This run uses the ASAP7 PDK with modified .lib files. The gates' delay, capacitance and power values were changed, so the results differ from those of the original ASAP7. The other PDK files (.lef, .gds, wire RC) are unchanged.

[src/rtl/imem_loader_ctrl_if.sv]
// rtl/imem_loader_ctrl_if.sv - byte stream and imem write port bundle for the loader
// slave is the loader side, master is the stream source / memory side.
interface imem_loader_ctrl_if #(
  parameter int unsigned ADDR_W = 29
) ();
  logic [7:0]        byte_data_i;
  logic              byte_valid_i;
  logic              byte_ready_o;
  logic              imem_we_o;
  logic [ADDR_W-1:0] imem_addr_o;
  logic [31:0]       imem_wdata_o;

  modport slave (
    input  byte_data_i,
    input  byte_valid_i,
    output byte_ready_o,
    output imem_we_o,
    output imem_addr_o,
    output imem_wdata_o
  );

  modport master (
    output byte_data_i,
    output byte_valid_i,
    input  byte_ready_o,
    input  imem_we_o,
    input  imem_addr_o,
    input  imem_wdata_o
  );
endinterface

[src/rtl/imem_loader_ctrl.sv]
// rtl/imem_loader_ctrl.sv - boot loader filling imem from a byte stream
// Takes a 4-byte LE word count, then LE program words; holds the core in reset until success.
module imem_loader_ctrl #(
  parameter int unsigned ADDR_W    = 29,
  parameter int unsigned DEPTH     = 8192,
  parameter int unsigned BASE_ADDR = 0,
  parameter int unsigned TIMEOUT   = 1000000
) (
  input  logic               clk_i,
  input  logic               rst_ni,
  input  logic               start_i,
  imem_loader_ctrl_if.slave  bus,
  output logic               core_rst_no,
  output logic               busy_o,
  output logic               done_o,
  output logic               err_o
);

  localparam int unsigned IDLE_W = $clog2(TIMEOUT + 1);
  localparam logic [31:0] MAX_LEN = 32'(DEPTH - BASE_ADDR);
  localparam logic [IDLE_W-1:0] IDLE_LAST = IDLE_W'(TIMEOUT - 1);

  typedef enum logic [2:0] {
    S_IDLE,
    S_LEN,
    S_DATA,
    S_WRITE,
    S_DONE,
    S_ERR
  } state_t;

  state_t r_state;
  state_t w_next;

  logic [1:0]        r_byte_idx;
  logic [31:0]       r_len;
  logic [31:0]       r_word_cnt;
  logic [23:0]       r_word;
  logic [IDLE_W-1:0] r_idle;
  logic [ADDR_W-1:0] r_addr;
  logic [31:0]       r_wdata;
  logic              r_done;
  logic              r_err;
  logic              r_core_rst_n;

  logic        w_ready;
  logic        w_xfer;
  logic        w_last_byte;
  logic        w_timeout;
  logic        w_start;
  logic [31:0] w_len_full;
  logic [31:0] w_cnt_next;
  logic [31:0] w_addr_full;

  assign w_ready     = (r_state == S_LEN) || (r_state == S_DATA);
  assign w_xfer      = w_ready && bus.byte_valid_i;
  assign w_last_byte = (r_byte_idx == 2'd3);
  // Timeout fires on the cycle the idle count would reach TIMEOUT.
  assign w_timeout   = w_ready && !bus.byte_valid_i && (r_idle == IDLE_LAST);
  assign w_start     = start_i &&
                       ((r_state == S_IDLE) || (r_state == S_DONE) || (r_state == S_ERR));
  assign w_len_full  = {bus.byte_data_i, r_len[23:0]};
  assign w_cnt_next  = r_word_cnt + 32'd1;
  assign w_addr_full = 32'(BASE_ADDR) + r_word_cnt;

  always_ff @(posedge clk_i or negedge rst_ni) begin
    if (!rst_ni) begin
      r_state <= S_IDLE;
    end else begin
      r_state <= w_next;
    end
  end

  always_comb begin
    w_next = r_state;
    case (r_state)
      S_IDLE, S_DONE, S_ERR: begin
        if (w_start) begin
          w_next = S_LEN;
        end
      end
      S_LEN: begin
        if (w_timeout) begin
          w_next = S_ERR;
        end else if (w_xfer && w_last_byte) begin
          if (w_len_full == 32'd0) begin
            w_next = S_DONE;
          end else if (w_len_full > MAX_LEN) begin
            w_next = S_ERR;
          end else begin
            w_next = S_DATA;
          end
        end
      end
      S_DATA: begin
        if (w_timeout) begin
          w_next = S_ERR;
        end else if (w_xfer && w_last_byte) begin
          w_next = S_WRITE;
        end
      end
      S_WRITE: begin
        if (w_cnt_next == r_len) begin
          w_next = S_DONE;
        end else begin
          w_next = S_DATA;
        end
      end
      default: w_next = S_IDLE;
    endcase
  end

  always_ff @(posedge clk_i or negedge rst_ni) begin
    if (!rst_ni) begin
      r_byte_idx   <= 2'd0;
      r_len        <= 32'd0;
      r_word_cnt   <= 32'd0;
      r_word       <= 24'd0;
      r_idle       <= '0;
      r_addr       <= '0;
      r_wdata      <= 32'd0;
      r_done       <= 1'b0;
      r_err        <= 1'b0;
      r_core_rst_n <= 1'b0;
    end else begin
      if (w_start) begin
        r_byte_idx   <= 2'd0;
        r_len        <= 32'd0;
        r_word_cnt   <= 32'd0;
        r_idle       <= '0;
        r_done       <= 1'b0;
        r_err        <= 1'b0;
        r_core_rst_n <= 1'b0;
      end
      if (w_ready) begin
        if (w_xfer) begin
          r_idle     <= '0;
          r_byte_idx <= r_byte_idx + 2'd1;
          if (r_state == S_LEN) begin
            r_len[{r_byte_idx, 3'b000} +: 8] <= bus.byte_data_i;
          end else if (!w_last_byte) begin
            r_word[{r_byte_idx, 3'b000} +: 8] <= bus.byte_data_i;
          end
        end else begin
          r_idle <= r_idle + IDLE_W'(1);
        end
      end
      // Write port registers only move when a complete word is ready, so they hold otherwise.
      if ((r_state == S_DATA) && w_xfer && w_last_byte) begin
        r_addr  <= ADDR_W'(w_addr_full);
        r_wdata <= {bus.byte_data_i, r_word};
      end
      if (r_state == S_WRITE) begin
        r_word_cnt <= w_cnt_next;
      end
      if ((w_next == S_DONE) && (r_state != S_DONE)) begin
        r_done       <= 1'b1;
        r_core_rst_n <= 1'b1;
      end
      if ((w_next == S_ERR) && (r_state != S_ERR)) begin
        r_err <= 1'b1;
      end
    end
  end

  assign bus.byte_ready_o = w_ready;
  assign bus.imem_we_o    = (r_state == S_WRITE);
  assign bus.imem_addr_o  = r_addr;
  assign bus.imem_wdata_o = r_wdata;
  assign busy_o           = w_ready || (r_state == S_WRITE);
  assign done_o           = r_done;
  assign err_o            = r_err;
  assign core_rst_no      = r_core_rst_n;

endmodule
[src/flat_wrapper.sv]
// flat-port wrapper written by rule: the top's interface ports become plain ports
module imem_loader_ctrl_flat 
#(
  parameter int unsigned ADDR_W    = 29,
  parameter int unsigned DEPTH     = 8192,
  parameter int unsigned BASE_ADDR = 0,
  parameter int unsigned TIMEOUT   = 1000000
)
  (clk_i, rst_ni, start_i, core_rst_no, busy_o, done_o, err_o, bus_byte_data_i, bus_byte_valid_i, bus_byte_ready_o, bus_imem_we_o, bus_imem_addr_o, bus_imem_wdata_o);
  imem_loader_ctrl_if #(.ADDR_W(ADDR_W)) bus_i ();
  input  logic clk_i;
  input  logic rst_ni;
  input  logic start_i;
  output logic core_rst_no;
  output logic busy_o;
  output logic done_o;
  output logic err_o;
  input wire logic [$bits(bus_i.byte_data_i)-1:0] bus_byte_data_i;
  input wire logic [$bits(bus_i.byte_valid_i)-1:0] bus_byte_valid_i;
  output wire logic [$bits(bus_i.byte_ready_o)-1:0] bus_byte_ready_o;
  output wire logic [$bits(bus_i.imem_we_o)-1:0] bus_imem_we_o;
  output wire logic [$bits(bus_i.imem_addr_o)-1:0] bus_imem_addr_o;
  output wire logic [$bits(bus_i.imem_wdata_o)-1:0] bus_imem_wdata_o;
  assign bus_i.byte_data_i = bus_byte_data_i;
  assign bus_i.byte_valid_i = bus_byte_valid_i;
  assign bus_byte_ready_o = bus_i.byte_ready_o;
  assign bus_imem_we_o = bus_i.imem_we_o;
  assign bus_imem_addr_o = bus_i.imem_addr_o;
  assign bus_imem_wdata_o = bus_i.imem_wdata_o;
  imem_loader_ctrl #(.ADDR_W(ADDR_W), .DEPTH(DEPTH), .BASE_ADDR(BASE_ADDR), .TIMEOUT(TIMEOUT)) u_core (.clk_i(clk_i), .rst_ni(rst_ni), .start_i(start_i), .bus(bus_i), .core_rst_no(core_rst_no), .busy_o(busy_o), .done_o(done_o), .err_o(err_o));
endmodule
[config.mk]
export PLATFORM = asap7
export DESIGN_NAME = imem_loader_ctrl_flat
export DESIGN_NICKNAME = d
export VERILOG_FILES = /design/src/rtl/imem_loader_ctrl_if.sv /design/src/rtl/imem_loader_ctrl.sv /design/src/flat_wrapper.sv
export SDC_FILE = /design/constraint.sdc
export NUM_CORES = 1
export LEC_CHECK = 0
export ABC_AREA = 1
export BC_NLDM_LIB_FILES = /design/modified/asap7sc7p5t_AO_RVT_FF_nldm_211120.lib /design/modified/asap7sc7p5t_INVBUF_RVT_FF_nldm_220122.lib /design/modified/asap7sc7p5t_OA_RVT_FF_nldm_211120.lib /design/modified/asap7sc7p5t_SIMPLE_RVT_FF_nldm_211120.lib /design/modified/asap7sc7p5t_SEQ_RVT_FF_nldm_220123.lib
export BUFFER_PORTS_ARGS = -buffer_cell BUFx4_ASAP7_75t_R
export CORE_ASPECT_RATIO = 0.6
export CORE_MARGIN = 1.2
export CORE_UTILIZATION = 25
export CORNER = BC
export DETAILED_ROUTE_END_ITERATION = 12
export MAX_ROUTING_LAYER = M5
export SETUP_SLACK_MARGIN = 20.0
export SYNTH_ARGS = -nofsm -noshare
export SYNTH_HDL_FRONTEND = slang
export SYNTH_SLANG_ARGS = --single-unit
[constraint.sdc]
# times in ps, capacitances in fF
create_clock -name clk_i -period 200 [get_ports clk_i]
set_input_delay 40 -clock clk_i [delete_from_list [all_inputs] [get_ports clk_i]]
set_output_delay 40 -clock clk_i [all_outputs]
set_load 5 [all_outputs]
[asap7_excerpts/config.mk]
# From asap7/config.mk (excerpt)
# A value set with ?= is a default, which the design's own settings replace.
export DONT_USE_CELLS          = *x1p*_ASAP7* *xp*_ASAP7*
export DONT_USE_CELLS          += SDF* ICG*
export PLACE_DENSITY ?= 0.60
export MIN_ROUTING_LAYER       ?= M2
export MIN_CLK_ROUTING_LAYER   ?= M4
export MAX_ROUTING_LAYER       ?= M7
[asap7_excerpts/tech.lef]
# From asap7/lef/asap7_tech_1x_201209.lef (excerpt)
LAYER M1
  TYPE ROUTING ;
  DIRECTION VERTICAL ;
  PITCH 0.036 ;
  WIDTH 0.018 ;
END M1
LAYER M2
  TYPE ROUTING ;
  DIRECTION HORIZONTAL ;
  WIDTH 0.018 ;
  PITCH 0.045 0.036 ;
END M2
LAYER M3
  TYPE ROUTING ;
  DIRECTION VERTICAL ;
  PITCH 0.036 ;
  WIDTH 0.018 ;
END M3
LAYER M4
  TYPE ROUTING ;
  DIRECTION HORIZONTAL ;
  PITCH 0.048 ;
  WIDTH 0.024 ;
END M4
LAYER M5
  TYPE ROUTING ;
  DIRECTION VERTICAL ;
  PITCH 0.048 ;
  WIDTH 0.024 ;
END M5
LAYER M6
  TYPE ROUTING ;
  DIRECTION HORIZONTAL ;
  PITCH 0.064 ;
  WIDTH 0.032 ;
END M6
LAYER M7
  TYPE ROUTING ;
  DIRECTION VERTICAL ;
  PITCH 0.064 ;
  WIDTH 0.032 ;
  TYPE ROUTING ;
  DIRECTION VERTICAL ;
END M7
# From asap7/lef/asap7sc7p5t_28_R_1x_220121a.lef (excerpt)
SITE asap7sc7p5t
  CLASS CORE ;
  SIZE 0.054 BY 0.270 ;
END asap7sc7p5t
[asap7_excerpts/setRC.tcl]
# From asap7/setRC.tcl (excerpt)
# kohm/um and fF/um, for estimates until the routed wires are extracted.
set_layer_rc -layer M2 -resistance 4.62311E-02 -capacitance 1.84542E-01
set_layer_rc -layer M3 -resistance 3.63251E-02 -capacitance 1.53955E-01
set_layer_rc -layer M4 -resistance 2.03083E-02 -capacitance 1.89434E-01
set_layer_rc -layer M5 -resistance 1.93005E-02 -capacitance 1.71593E-01
set_layer_rc -layer M6 -resistance 1.18619E-02 -capacitance 1.76146E-01
set_layer_rc -layer M7 -resistance 1.25311E-02 -capacitance 1.47030E-01
set_wire_rc -signal -resistance 3.23151E-02 -capacitance 1.73323E-01
set_wire_rc -clock -resistance 5.13971E-02 -capacitance 1.44549E-01
[asap7_excerpts/modified/cells.lib]
/* modified .lib: these are not the original PDK's values */
/* An excerpt, not the whole library; the values are the modified ones that the flow read. Cells:
   for some kinds of gate, the type with the most total area after synthesis of the first run. It
   also covers part of the worst setup path after layout of the first run. Some of that path's arcs
   have their delay table, with only the index points near the path's slews and loads. Further
   tables are examples, with their first few index points only. Units and nominal conditions, the
   same in each file, are given once. Everything else is left out. */
/* /design/modified/asap7sc7p5t_AO_RVT_FF_nldm_211120.lib (modified) */
library (asap7sc7p5t_AO_RVT_FF_nldm_211120) {
  delay_model : table_lookup;
  capacitive_load_unit (1,ff);
  leakage_power_unit : "1pW";
  time_unit : "1ps";
  voltage_unit : "1V";
  input_threshold_pct_fall : 50;
  input_threshold_pct_rise : 50;
  nom_voltage : 0.77;
  output_threshold_pct_fall : 50;
  output_threshold_pct_rise : 50;
  slew_lower_threshold_pct_fall : 10;
  slew_lower_threshold_pct_rise : 10;
  slew_upper_threshold_pct_fall : 90;
  slew_upper_threshold_pct_rise : 90;
  lu_table_template (delay_template_7x7_x1) {
    variable_1 : input_net_transition;
    variable_2 : total_output_net_capacitance;
  }
  cell (AO21x1_ASAP7_75t_R) {
    area : 0.08748;
    leakage_power () {
      value : 85.2957;
    }
    pin (Y) {
      direction : output;
      function : "(A1 * A2) + (B)";
    }
    pin (A1) {
      direction : input;
      capacitance : 0.508407;
    }
    pin (A2) {
      direction : input;
      capacitance : 0.520022;
    }
    pin (B) {
      direction : input;
      capacitance : 0.52026;
    }
  }
  cell (AOI21x1_ASAP7_75t_R) {
    area : 0.11664;
    pin (Y) {
      direction : output;
      function : "(!A1 * !B) + (!A2 * !B)";
      timing () {
        related_pin : "A2";
        timing_sense : negative_unate;
        timing_type : combinational;
        cell_rise (delay_template_7x7_x1) {
          index_1 ("5, 10, 20");
          index_2 ("1.44, 2.88, 5.76, 11.52");
          values ( \
            "6.51218, 9.06598, 14.1108, 24.1761", \
            "7.35733, 9.90895, 14.9514, 25.0609", \
            "8.80792, 11.5664, 16.6587, 26.7535" \
          );
        }
      }
    }
    pin (A1) {
      direction : input;
      capacitance : 1.01663;
    }
    pin (A2) {
      direction : input;
      capacitance : 0.893611;
    }
    pin (B) {
      direction : input;
      capacitance : 1.01813;
    }
  }
}
/* /design/modified/asap7sc7p5t_INVBUF_RVT_FF_nldm_220122.lib (modified) */
library (asap7sc7p5t_INVBUF_RVT_FF_nldm_211120) {
  lu_table_template (delay_template_7x7_x1) {
    variable_1 : input_net_transition;
    variable_2 : total_output_net_capacitance;
  }
  cell (BUFx2_ASAP7_75t_R) {
    area : 0.0729;
    leakage_power () {
      value : 62.6246;
    }
    pin (Y) {
      direction : output;
      function : "A";
    }
    pin (A) {
      direction : input;
      capacitance : 0.473174;
    }
  }
  cell (BUFx3_ASAP7_75t_R) {
    area : 0.08748;
    pin (Y) {
      direction : output;
      function : "A";
      timing () {
        related_pin : "A";
        timing_sense : positive_unate;
        timing_type : combinational;
        cell_fall (delay_template_7x7_x1) {
          index_1 ("5, 10, 20");
          index_2 ("1.44, 2.88");
          values ( \
            "8.0357, 9.09856", \
            "9.10087, 10.1645", \
            "11.1365, 12.1977" \
          );
        }
      }
    }
    pin (A) {
      direction : input;
      capacitance : 0.568681;
    }
  }
  cell (INVx1_ASAP7_75t_R) {
    area : 0.04374;
    leakage_power () {
      value : 48.9243;
    }
    pin (Y) {
      direction : output;
      function : "!A";
      timing () {
        related_pin : "A";
        timing_sense : negative_unate;
        timing_type : combinational;
        cell_fall (delay_template_7x7_x1) {
          index_1 ("10, 20, 40");
          index_2 ("0.72, 1.44");
          values ( \
            "6.14685, 8.25418", \
            "7.73906, 10.5666", \
            "9.72506, 13.5374" \
          );
        }
      }
    }
    pin (A) {
      direction : input;
      capacitance : 0.711065;
    }
  }
}
/* /design/modified/asap7sc7p5t_OA_RVT_FF_nldm_211120.lib (modified) */
library (asap7sc7p5t_OA_RVT_FF_nldm_211120) {
  lu_table_template (delay_template_7x7_x1) {
    variable_1 : input_net_transition;
    variable_2 : total_output_net_capacitance;
  }
  cell (OA21x2_ASAP7_75t_R) {
    area : 0.10206;
    leakage_power () {
      value : 91.1626;
    }
    pin (Y) {
      direction : output;
      function : "(A1 * B) + (A2 * B)";
    }
    pin (A1) {
      direction : input;
      capacitance : 0.463768;
    }
    pin (A2) {
      direction : input;
      capacitance : 0.486368;
    }
    pin (B) {
      direction : input;
      capacitance : 0.477241;
    }
  }
  cell (OAI21x1_ASAP7_75t_R) {
    area : 0.11664;
    pin (Y) {
      direction : output;
      function : "(!A1 * !A2) + (!B)";
      timing () {
        related_pin : "A2";
        timing_sense : negative_unate;
        timing_type : combinational;
        cell_fall (delay_template_7x7_x1) {
          index_1 ("10, 20");
          index_2 ("0.72, 1.44");
          values ( \
            "6.4767, 7.93305", \
            "7.69632, 9.34186" \
          );
        }
      }
    }
    pin (A1) {
      direction : input;
      capacitance : 0.929407;
    }
    pin (A2) {
      direction : input;
      capacitance : 0.80919;
    }
    pin (B) {
      direction : input;
      capacitance : 1.03417;
    }
  }
}
/* /design/modified/asap7sc7p5t_SIMPLE_RVT_FF_nldm_211120.lib (modified) */
library (asap7sc7p5t_SIMPLE_RVT_FF_nldm_250407) {
  lu_table_template (delay_template_7x7) {
    variable_1 : input_net_transition;
    variable_2 : total_output_net_capacitance;
  }
  power_lut_template (power_template_7x7) {
    variable_1 : input_transition_time;
    variable_2 : total_output_net_capacitance;
  }
  cell (AND3x1_ASAP7_75t_R) {
    area : 0.08748;
    cell_leakage_power : 101.237;
    leakage_power () {
      value : 101.237;
    }
    pin (Y) {
      direction : output;
      function : "(A * B * C)";
      timing () {
        related_pin : "A";
        timing_sense : positive_unate;
        timing_type : combinational;
        cell_rise (delay_template_7x7) {
          index_1 ("5, 10, 20");
          index_2 ("0.72, 1.44, 2.88");
          values ( \
            "15.7137, 18.2676, 22.6285", \
            "16.9664, 19.5061, 23.8603", \
            "19.4497, 22.0027, 26.3705" \
          );
        }
      }
    }
    pin (A) {
      direction : input;
      capacitance : 0.601056;
    }
    pin (B) {
      direction : input;
      capacitance : 0.563451;
    }
    pin (C) {
      direction : input;
      capacitance : 0.593784;
    }
  }
  cell (NAND2x1_ASAP7_75t_R) {
    area : 0.08748;
    cell_leakage_power : 95.6599;
    leakage_power () {
      value : 95.6599;
    }
    pin (Y) {
      direction : output;
      function : "(!A) + (!B)";
      timing () {
        related_pin : "B";
        timing_sense : negative_unate;
        timing_type : combinational;
        cell_rise (delay_template_7x7) {
          index_1 ("10, 20");
          index_2 ("0.72, 1.44, 2.88");
          values ( \
            "4.8384, 6.14816, 8.61192", \
            "6.22864, 7.9608, 10.7042" \
          );
        }
      }
      internal_power () {
        related_pin : "B";
        rise_power (power_template_7x7) {
          index_1 ("5, 10, 20");
          index_2 ("0.72, 1.44, 2.88");
          values ( \
            "0.240863, 0.263341, 0.283908", \
            "0.219681, 0.239183, 0.261867", \
            "0.212193, 0.223859, 0.239511" \
          );
        }
      }
    }
    pin (A) {
      direction : input;
      capacitance : 1.03582;
    }
    pin (B) {
      direction : input;
      capacitance : 1.03733;
    }
  }
  cell (NOR2x1_ASAP7_75t_R) {
    area : 0.08748;
    cell_leakage_power : 39.4507;
    leakage_power () {
      value : 39.4507;
    }
    pin (Y) {
      direction : output;
      function : "(!A * !B)";
      timing () {
        related_pin : "B";
        timing_sense : negative_unate;
        timing_type : combinational;
        cell_fall (delay_template_7x7) {
          index_1 ("5, 10, 20, 40");
          index_2 ("1.44, 2.88");
          values ( \
            "6.29802, 9.18063", \
            "7.53003, 10.4407", \
            "9.484, 12.9565", \
            "12.049, 16.6061" \
          );
        }
      }
      internal_power () {
        related_pin : "B";
        rise_power (power_template_7x7) {
          index_1 ("5, 10, 20");
          index_2 ("0.72, 1.44, 2.88");
          values ( \
            "0.559466, 0.572395, 0.582794", \
            "0.545091, 0.555813, 0.569943", \
            "0.542551, 0.547991, 0.557003" \
          );
        }
      }
    }
    pin (A) {
      direction : input;
      capacitance : 0.904235;
    }
    pin (B) {
      direction : input;
      capacitance : 0.916478;
    }
  }
  cell (OR4x1_ASAP7_75t_R) {
    area : 0.10206;
    cell_leakage_power : 51.9005;
    leakage_power () {
      value : 51.9005;
    }
    pin (Y) {
      direction : output;
      function : "(A) + (B) + (C) + (D)";
      timing () {
        related_pin : "A";
        timing_sense : positive_unate;
        timing_type : combinational;
        cell_rise (delay_template_7x7) {
          index_1 ("5, 10");
          index_2 ("0.72, 1.44, 2.88");
          values ( \
            "7.8539, 9.47552, 12.5167", \
            "8.97608, 10.5997, 13.6498" \
          );
        }
      }
    }
    pin (A) {
      direction : input;
      capacitance : 0.558391;
    }
    pin (B) {
      direction : input;
      capacitance : 0.521598;
    }
    pin (C) {
      direction : input;
      capacitance : 0.520484;
    }
    pin (D) {
      direction : input;
      capacitance : 0.535877;
    }
  }
  cell (TIEHIx1_ASAP7_75t_R) {
    area : 0.04374;
    cell_leakage_power : 0.882143;
    leakage_power () {
      value : 0.882143;
    }
    pin (H) {
      direction : output;
      function : "1";
    }
  }
  cell (XOR2x2_ASAP7_75t_R) {
    area : 0.16038;
    cell_leakage_power : 165.606;
    leakage_power () {
      value : 165.606;
    }
    pin (Y) {
      direction : output;
      function : "(A * !B) + (!A * B)";
      timing () {
        related_pin : "A";
        timing_sense : non_unate;
        timing_type : combinational;
        cell_rise (delay_template_7x7) {
          index_1 ("5, 10");
          index_2 ("1.44, 2.88, 5.76");
          values ( \
            "19.9503, 22.183, 25.9839", \
            "21.2175, 23.4539, 27.254" \
          );
        }
      }
    }
    pin (A) {
      direction : input;
      capacitance : 1.0257;
    }
    pin (B) {
      direction : input;
      capacitance : 1.11419;
    }
  }
}
/* /design/modified/asap7sc7p5t_SEQ_RVT_FF_nldm_220123.lib (modified) */
library (asap7sc7p5t_SEQ_RVT_FF_nldm_220123) {
  lu_table_template (delay_template_7x7) {
    variable_1 : input_net_transition;
    variable_2 : total_output_net_capacitance;
  }
  power_lut_template (passive_power_template_7x1) {
    variable_1 : input_transition_time;
  }
  cell (DFFASRHQNx1_ASAP7_75t_R) {
    area : 0.37908;
    leakage_power () {
      value : 284.1;
    }
    pin (QN) {
      direction : output;
      function : "IQN";
      timing () {
        related_pin : "CLK";
        timing_sense : non_unate;
        timing_type : rising_edge;
        cell_rise (delay_template_7x7) {
          index_1 ("5, 10, 20, 40");
          index_2 ("2.88, 5.76");
          values ( \
            "34.266, 41.4277", \
            "35.3967, 42.557", \
            "37.4004, 44.5629", \
            "40.3074, 47.4693" \
          );
        }
      }
    }
    pin (CLK) {
      direction : input;
      capacitance : 0.427679;
      internal_power () {
        when : "(!D * !RESETN * !SETN * !QN)";
        rise_power (passive_power_template_7x1) {
          index_1 ("5, 10, 20");
          values ( \
            "0.291015, 0.286804, 0.282726" \
          );
        }
      }
    }
    pin (D) {
      direction : input;
      capacitance : 0.529915;
    }
    pin (RESETN) {
      direction : input;
      capacitance : 0.682473;
    }
    pin (SETN) {
      direction : input;
      capacitance : 0.989791;
    }
    ff (IQN,IQNN) {
      clear : "!SETN";
      clocked_on : "CLK";
      next_state : "!D";
      preset : "!RESETN";
    }
  }
}
Results with the modified .lib:
==> Use of the excerpt's cells after synthesis of the first run <==
{ "synth_cells_by_type": {"columns": ["cell", "n", "total_area_um2"], "rows": [
  ["DFFASRHQNx1", 176, 66.718],
  ["NAND2x1", 207, 18.108],
  ["NOR2x1", 131, 11.460],
  ["BUFx2", 118, 8.602],
  ["AO21x1", 78, 6.823],
  ["INVx1", 155, 6.780],
  ["OA21x2", 26, 2.654],
  ["AND3x1", 24, 2.100],
  ["OAI21x1", 16, 1.866],
  ["AOI21x1", 15, 1.750],
  ["OR4x1", 9, 0.919],
  ["XOR2x2", 5, 0.802],
  ["BUFx3", 2, 0.175],
  ["TIEHIx1", 1, 0.044],
  ["types not in the excerpt (23)", 165, 21.666],
  ["total", 1128, 150.466]
]} }

==> Worst setup path after layout of the first run, arc by arc <==
Loads are pin plus wire capacitance. Wire resistance can move a delay away from a plain table lookup.
{ "layout_path_start": {"path_kind": "register -> register", "launch_clock_arrival_ps": 37.7} }
{ "layout_arcs": {"columns": ["cell", "pins", "edge_in_out", "input_wire_delay_ps", "input_slew_ps", "fanout", "output_load_fF", "arc_delay_ps"], "rows": [
  ["DFFASRHQNx1", "CLK->QN", "rise->rise", 0.0, 10.2, 4, 3.97, 37.9],
  ["NOR2x1", "B->Y", "rise->fall", 0.6, 25.8, 2, 1.83, 11.2],
  ["NAND2x1", "B->Y", "fall->rise", 0.2, 13.2, 2, 2.51, 8.5],
  ["NOR2x2", "B->Y", "rise->fall", 0.2, 12.6, 5, 7.09, 12.2],
  ["BUFx3", "A->Y", "fall->fall", 0.4, 19.0, 1, 1.02, 10.6],
  ["AOI21x1", "A2->Y", "fall->rise", 0.1, 3.7, 2, 3.32, 9.3],
  ["NOR2x1", "B->Y", "rise->fall", 0.9, 18.0, 2, 2.19, 10.8],
  ["NAND2x1", "B->Y", "fall->rise", 0.1, 14.3, 1, 1.09, 6.2],
  ["NAND2x1", "B->Y", "rise->fall", 0.1, 9.3, 1, 1.18, 4.4],
  ["NAND2x1", "A->Y", "fall->rise", 0.2, 5.6, 1, 0.90, 5.2],
  ["NOR2x1", "A->Y", "rise->fall", 0.0, 6.4, 1, 1.19, 7.1],
  ["NAND2x1", "A->Y", "fall->rise", 0.1, 8.5, 1, 1.15, 6.2],
  ["NOR2x1", "A->Y", "rise->fall", 0.2, 7.6, 1, 1.31, 7.6],
  ["NAND3x1", "C->Y", "fall->rise", 0.1, 9.1, 2, 3.31, 11.8],
  ["INVx1", "A->Y", "rise->fall", 1.0, 18.8, 1, 1.02, 8.6],
  ["AOI21x1", "A2->Y", "fall->rise", 0.1, 10.2, 3, 3.43, 10.8],
  ["OAI21x1", "A2->Y", "rise->fall", 0.4, 17.6, 1, 0.66, 7.3]
]} }
{ "layout_path_end": {"t_arrival_ps": 218.1, "t_required_ps": 231.7, "slack_ps": 13.6} }

Results with the modified .lib:
==> results of run 1 <==
cells in the final DEF, fill, tap and decap left out, types with 3 or more instances in the layout:
master	count
BUFx3	126
TIEHIx1	176
AND3x1	23
INVx4	3
BUFx6f	5
NOR2x1	117
NOR2x2	20
AO21x1	77
XOR2x2	5
OR2x2	7
NAND3x2	4
INVx2	13
OR4x1	9
NAND2x2	20
BUFx4	78
OAI21x1	16
AOI21x1	15
AOI22x1	6
DFFASRHQNx1	176
OAI22x1	14
AND2x2	4
AO32x1	54
NAND3x1	34
BUFx16f	16
NAND2x1	194
OR3x1	4
INVx1	149
OA21x2	26
critical path, delay by kind of cell (launching register included):
| family | cells | cell delay (ps) |
|---|---|---|
| AND/OR/NAND/NOR | 11 | 91 |
| flip-flops | 1 | 38 |
| AO/OA/AOI/OAI | 3 | 27 |
| buffers and inverters | 2 | 19 |
cell families (layout without fill, tap and decap cells):
family | after synthesis | count (layout) | synth area share [%]
xor gates and xnor gates | 7 | 7 | 0.756
buffers and inverters | 282 | 399 | 10.8
and+or+nand+nor | 448 | 448 | 28.7
AOI/OAI and AO/OA | 214 | 214 | 15.4
DFF | 176 | 176 | 44.3
other | 1 | 176 | 0.0291
synth_stat cells (2+ instances only):
master and instances:
AND2x2 6, AND3x1 24, AND4x1 2, AND5x1 2
AO21x1 78, AO32x1 54, AOI211x1 2, AOI21x1 15
AOI22x1 6, BUFx2 118, BUFx3 2, BUFx6f 3
DFFASRHQNx1 176, INVx1 155, INVx2 3, NAND2x1 207
NAND2x2 7, NAND3x1 38, NOR2x1 131, NOR2x2 6
NOR3x1 2, OA21x2 26, OAI21x1 16, OAI22x1 14
OR2x2 8, OR3x1 4, OR4x1 9, XOR2x2 5
registers in the layout, indices dropped and copies added, names as in the netlist:
register,cells
u_core.bus.imem_wdata_o,32
u_core.r_len,32
u_core.r_word_cnt,32
u_core.bus.imem_addr_o,29
u_core.r_word,24
u_core.r_idle,20
u_core.r_state,3
u_core.r_byte_idx,2
u_core.done_o,1
u_core.err_o,1
cell type report:
cell class              count  area share, %
clock buffers              21           3.45
multi-input cells         669           38.2
flip-flops and latches    176           36.4
inverters                 159           3.89
well taps                 173           2.75
clock inverters            10          0.429
repair buffers            209           10.7
tie cells                 176           4.20
per-layer routing:
layer | up-vias | part of all wire, % | routed length (um)
M4 | 65 | 13 | 484
M1 | 3935 | - | -
M2 | 6107 | 46 | 1700
M7 | - | 0 | 0
M5 | 0 | 1.6 | 61
M3 | 815 | 40 | 1470
M6 | 0 | 0 | 0
power by group:
| part | switching (uW) | internal [uW] |
|---|---|---|
| Sequential | 68.0 | 803 |
| Clock | 540 | 1110 |
| Combinational | 480 | 340 |
final timing paths:
check,from,endpoint
setup / recovery,u_core.r_word_cnt[5],u_core.done_o
hold / removal,rst_ni,u_core.r_word[21]
setup reg to reg,u_core.r_word_cnt[5],u_core.done_o
hold reg to reg,u_core.r_idle[3],u_core.r_idle[3]
max in group asynchronous,rst_ni,u_core.bus.imem_wdata_o[0]
min in group clk_i,bus_byte_data_i[2],u_core.r_len[2]
repair_timing:
item	in CTS	in global routing
setup endpoints to repair	17	13
resized for setup	32	11
setup buffers	66	22
pin swaps	33	20
metrics by stage:
stage | cell area [um2] | hold slack (ps) | setup slack, ps
finish | 183 | 5.31 | 13.6
CTS | 181 | 3.48 | 15.6
floorplan | 158 | 26.0 | 18.1
global route | 183 | 3.79 | 9.70
global placement | 166 | 26.9 | 5.37
detailed placement | 166 | 27.3 | 5.52
==> metrics.cfg, run 1 <==
[synthesis]
syn_area_per_cell_um2 = 0.133
syn-cell-area_um2 = 150
ys_warn_count = 1
yosysTopAreaCellShare_pct = 44.3
yosys_register_bits = 176
synth-main-ff-cell = DFFASRHQNx1
seq_area_frac_synth_pct = 44.3
synth_area_leader_cell = DFFASRHQNx1
async_flop_share_pct = 100
synth.area.top_cells = DFFASRHQNx1 (44%), NAND2x1 (12%), NOR2x1 (7.6%)
ys_types = 37
syn_inst = 1128

[hold_path]
worstHoldPathType = input port to asynchronous set/reset pin

[critical_path]
crit_required_ps = 232
crit_arrival_ps = 218
max_stage_delay_ps = 38
cpMostUsedCell = NAND2x1
path_cells = NOR2x1 > NAND2x1 > NOR2x2 > BUFx3 > AOI21x1 > NOR2x1 > NAND2x1 > NAND2x1 > NAND2x1 > NOR2x1 > NAND2x1 > NOR2x1 > NAND3x1 > INVx1 > AOI21x1 > OAI21x1
r2r_cells = 16
slowest_stage = DFFASRHQNx1
crit_fanout = 5
crit_path_end_kind = register
crit_type = register to register
crit_path_start_kind = register
rrSetupSlack_ps = 14

[drt]
vias = 10922
wl_um = 3720
wl_per_cell_um = 2.34
vias_per_cell = 6.86
first_iter_violations = 310
drtPass1Iterations = 4
drt.antenna.violating_nets = 0
drc = 0

[clock_network]
cts-buffers-inserted = 17
cts_root_buf = BUFx8
htreeDepth = 4
clk_latency_ps = 38
holdBufCountCts = 0
cts.clk_slew.worst_paths_ps = 10
cts_tree = done
cts_sinks = 176
clockBufferDepth = 2

[power_and_ir_drop]
peakVddDrop_mv = 8.51
powerDensity_mw_per_mm2 = 18200
power_leakage_uw = 0.112
power.total_uw = 3340

[sta]
maxSlewHeadroom_pct = 71.3
fmax_ghz = 5.36
fin_crit_ps = 186
finalCritPeriodShare_pct = 93.2
report.final.slew_viol_count = 0
fin_tns_setup_ps = 0
setup-violations-final = 0
tightest_slew_ps = 91.7
fin_skew_ps = 5.38
grt_setup_unrepaired = true
hold_violations = 0

[final_layout]
layout.nets = 1420
fillCellCount = 2690
syn2layout_area_growth_pct = 21.9
final_layout_size_suffix_gt1_share_pct = 24.3
n_antenna_cell = 0
multi_input_area_um2 = 70.0
register_area_um2 = 66.7
post-route-util_pct = 31.2
fin_cells = 1593

[placed_design]
gp_congestion = 0.673
hpwl_um = 2740
placed_cells = 1474
port_buffers = 78

[floorplanning]
die_h_um = 21.4
ios = 79
dieArea_um2 = 729
die_width_um = 34.1
rows = 69
start_util_pct = 25.6
coreArea_um2 = 589

[global_routing]
grt-ovfl-total = 0
grt_usage_pct = 8.00
top_usage_layer = M2
grtUsagem4_pct = 2.48
first_global_vias = 9280
grt.m2_usage_pct = 17.3
grt_max_degree = 44
grt_use_m3_pct = 9.71
grt_pass1_wl_um = 5520

[run]
drv_cap = 0

[status]
status = finished, final reports clean

Note: power is estimated with default switching activity, not from simulation.
==> run 2, diff against run 1 <==
- CTS_BUF_LIST: not set -> BUFx16f_ASAP7_75t_R
- PLACE_DENSITY: not set -> 0.53
Results with the modified .lib:
==> run 2 against run 1 <==
- clock power grew 6%
- critical path depth shrank 3
- count of clock-buffer cells in the layout is the same
- global-route usage grew 0.15 points
- critical endpoint unchanged
==> metrics.cfg, run 2 (synthesis gave the netlist of run 1 again) <==
[global_routing]
grt-ovfl-total = 0
grt_pass1_wl_um = 5630
grt_max_degree = 43
grt_usage_pct = 8.15
first_global_vias = 9395

[final_layout]
layout.nets = 1434
final_layout_size_suffix_gt1_share_pct = 24.9
layout_commonest_cell = NAND2x1
syn2layout_area_growth_pct = 23.5
n_antenna_cell = 0
layout_common_cells = NAND2x1 (197), DFFASRHQNx1 (176), TIEHIx1 (176), INVx1 (151), BUFx3 (135)
fillCellCount = 2756
fin_cells = 1608

[clock_network]
cts-buffers-inserted = 17
cts.clk_slew.worst_paths_ps = 9
clockBufferDepth = 2
cts_tree = done
cts_root_buf = BUFx16f
cts_sinks = 176
clk_latency_ps = 32
htreeDepth = 4

[critical_path]
path_buf_inv = 1
path_cells = NOR2x2 > NAND2x2 > NOR2x2 > NAND2x2 > NAND2x1 > XOR2x2 > NOR2x1 > NAND2x1 > NOR2x1 > NAND3x1 > INVx1 > AOI21x1 > OAI21x1
critPathTopFamily = simple AND/OR/NAND/NOR gates
crit_type = register to register
max_stage_delay_ps = 34
rrSetupSlack_ps = 15
crit_fanout = 7
rr_endpoint = u_core.done_o
crit_required_ps = 225
r2r_cells = 13
crit_path_start = u_core.r_word_cnt[0]
crit_path_start_kind = register
slowest_stage = DFFASRHQNx1
r2r_start = u_core.r_word_cnt[0]
cp.depth = 13
crit_arrival_ps = 210
crit_path_end_kind = register

[power_and_ir_drop]
power_leakage_uw = 0.114
peakVddDrop_mv = 9.19
switching_share_pct = 32.3
pwr-share-comb_pct = 23.8
p_sw_uw = 1110
seq_power_share_pct = 25.3
cellInternalPower_uw = 2330
powerDensity_mw_per_mm2 = 18500
clock_power_share_pct = 50.9

[drt]
vias = 10712
drt.antenna.violating_nets = 0
first_iter_violations = 272
drtPass1Iterations = 4
wl_um = 3770
drc = 0
vias_per_cell = 6.66
wl_per_cell_um = 2.35

[placed_design]
port_buffers = 78
hpwl_um = 2780
placed_cells = 1486
gp_congestion = 0.663

[sta]
fin_skew_ps = 4.50
fmax_ghz = 5.40
setup-violations-final = 0
fin_tns_setup_ps = 0
hold_violations = 0
finalCritPeriodShare_pct = 92.5
maxSlewHeadroom_pct = 73.2
report.final.slew_viol_count = 0
fin_crit_ps = 185
grt_setup_unrepaired = true
tightest_slew_ps = 85.8

[floorplanning]
start_util_pct = 25.6
rows = 69
die_width_um = 34.1
ios = 79
coreArea_um2 = 589
dieArea_um2 = 729
die_h_um = 21.4

[hold_path]
worstHoldPathType = input port to asynchronous set/reset pin

[status]
status = finished, final reports clean

[run]
drv_cap = 0

-- run 2: cell types whose count changed in the layout (fill, tap and decap cells not counted), sizes merged --
cell / delta
BUF: +14
CKINVDC: +2
INV: -1
-- run 2: worst register-to-register path: cells and delay by family (launching register included) --
kind,cells,stage delay (ps)
and+or+nand+nor,9,95
xor gates and xnor gates,1,22
buffers and inverters,1,9
DFF,1,34
AOI/OAI and AO/OA,2,19
-- run 2: what timing repair did --
item                                    4_1_cts  5_1_grt
endpoints found under the setup margin       15       13
pin swaps                                    25       48
setup buffers                                59       31
hold buffers                                  0        0
resized for setup                            27       15
-- run 2: routing by layer --
metal  wire length [um]  up-vias  GRT usage, %
M3                 1460      598          9.66
M2                 1900     6090          18.2
M5                   53        0         0.849
M4                  356       59          2.34
M7                    0        -             -
M6                    0        0             -
M1                    -     3965             -
-- run 2: through the flow --
step           utilization, %  hold slack, ps  total power [uW]  setup WS (ps)  area [um2]
5_1_grt                  31.6            19.7              3560           10.7         186
3_3_place_gp             28.4            27.4              1660           4.15         167
6_report                 31.6            18.7              3440           15.0         186
3_5_place_dp             28.4            27.3              1660           5.29         167
4_1_cts                  31.0            14.0              3430           18.8         182
2_1_floorplan               -            26.0              1560           18.1         158
-- run 2: area by class of cell --
| cell class | count | area, um2 | area share, % |
|---|---|---|---|
| clock buffer | 21 | 6.74 | 3.63 |
| clock inverter | 11 | 1.43 | 0.769 |
| inverter | 159 | 7.13 | 3.84 |
| multi-input combinational | 669 | 69.8 | 37.6 |
| sequential | 176 | 66.7 | 35.9 |
| tap | 173 | 5.04 | 2.72 |
| tie | 176 | 7.70 | 4.14 |
| timing repair buffer | 223 | 21.2 | 11.4 |
-- run 2: power by group through the flow --
stage,Clock (uW),Sequential (uW),Combinational [uW]
2_1_floorplan,0,867,692
3_3_place_gp,0,880,776
3_5_place_dp,0,881,776
4_1_cts,1780,870,787
5_1_grt,1820,872,866
6_report,1750,869,819
-- run 2: worst max path at each step --
stage                        end  slack [ps]
6_report           u_core.done_o          15
3_5_place_dp       u_core.done_o           5
2_1_floorplan  u_core.r_idle[10]          18
3_3_place_gp       u_core.done_o           4
5_1_grt            u_core.done_o          11
4_1_cts            u_core.done_o          19
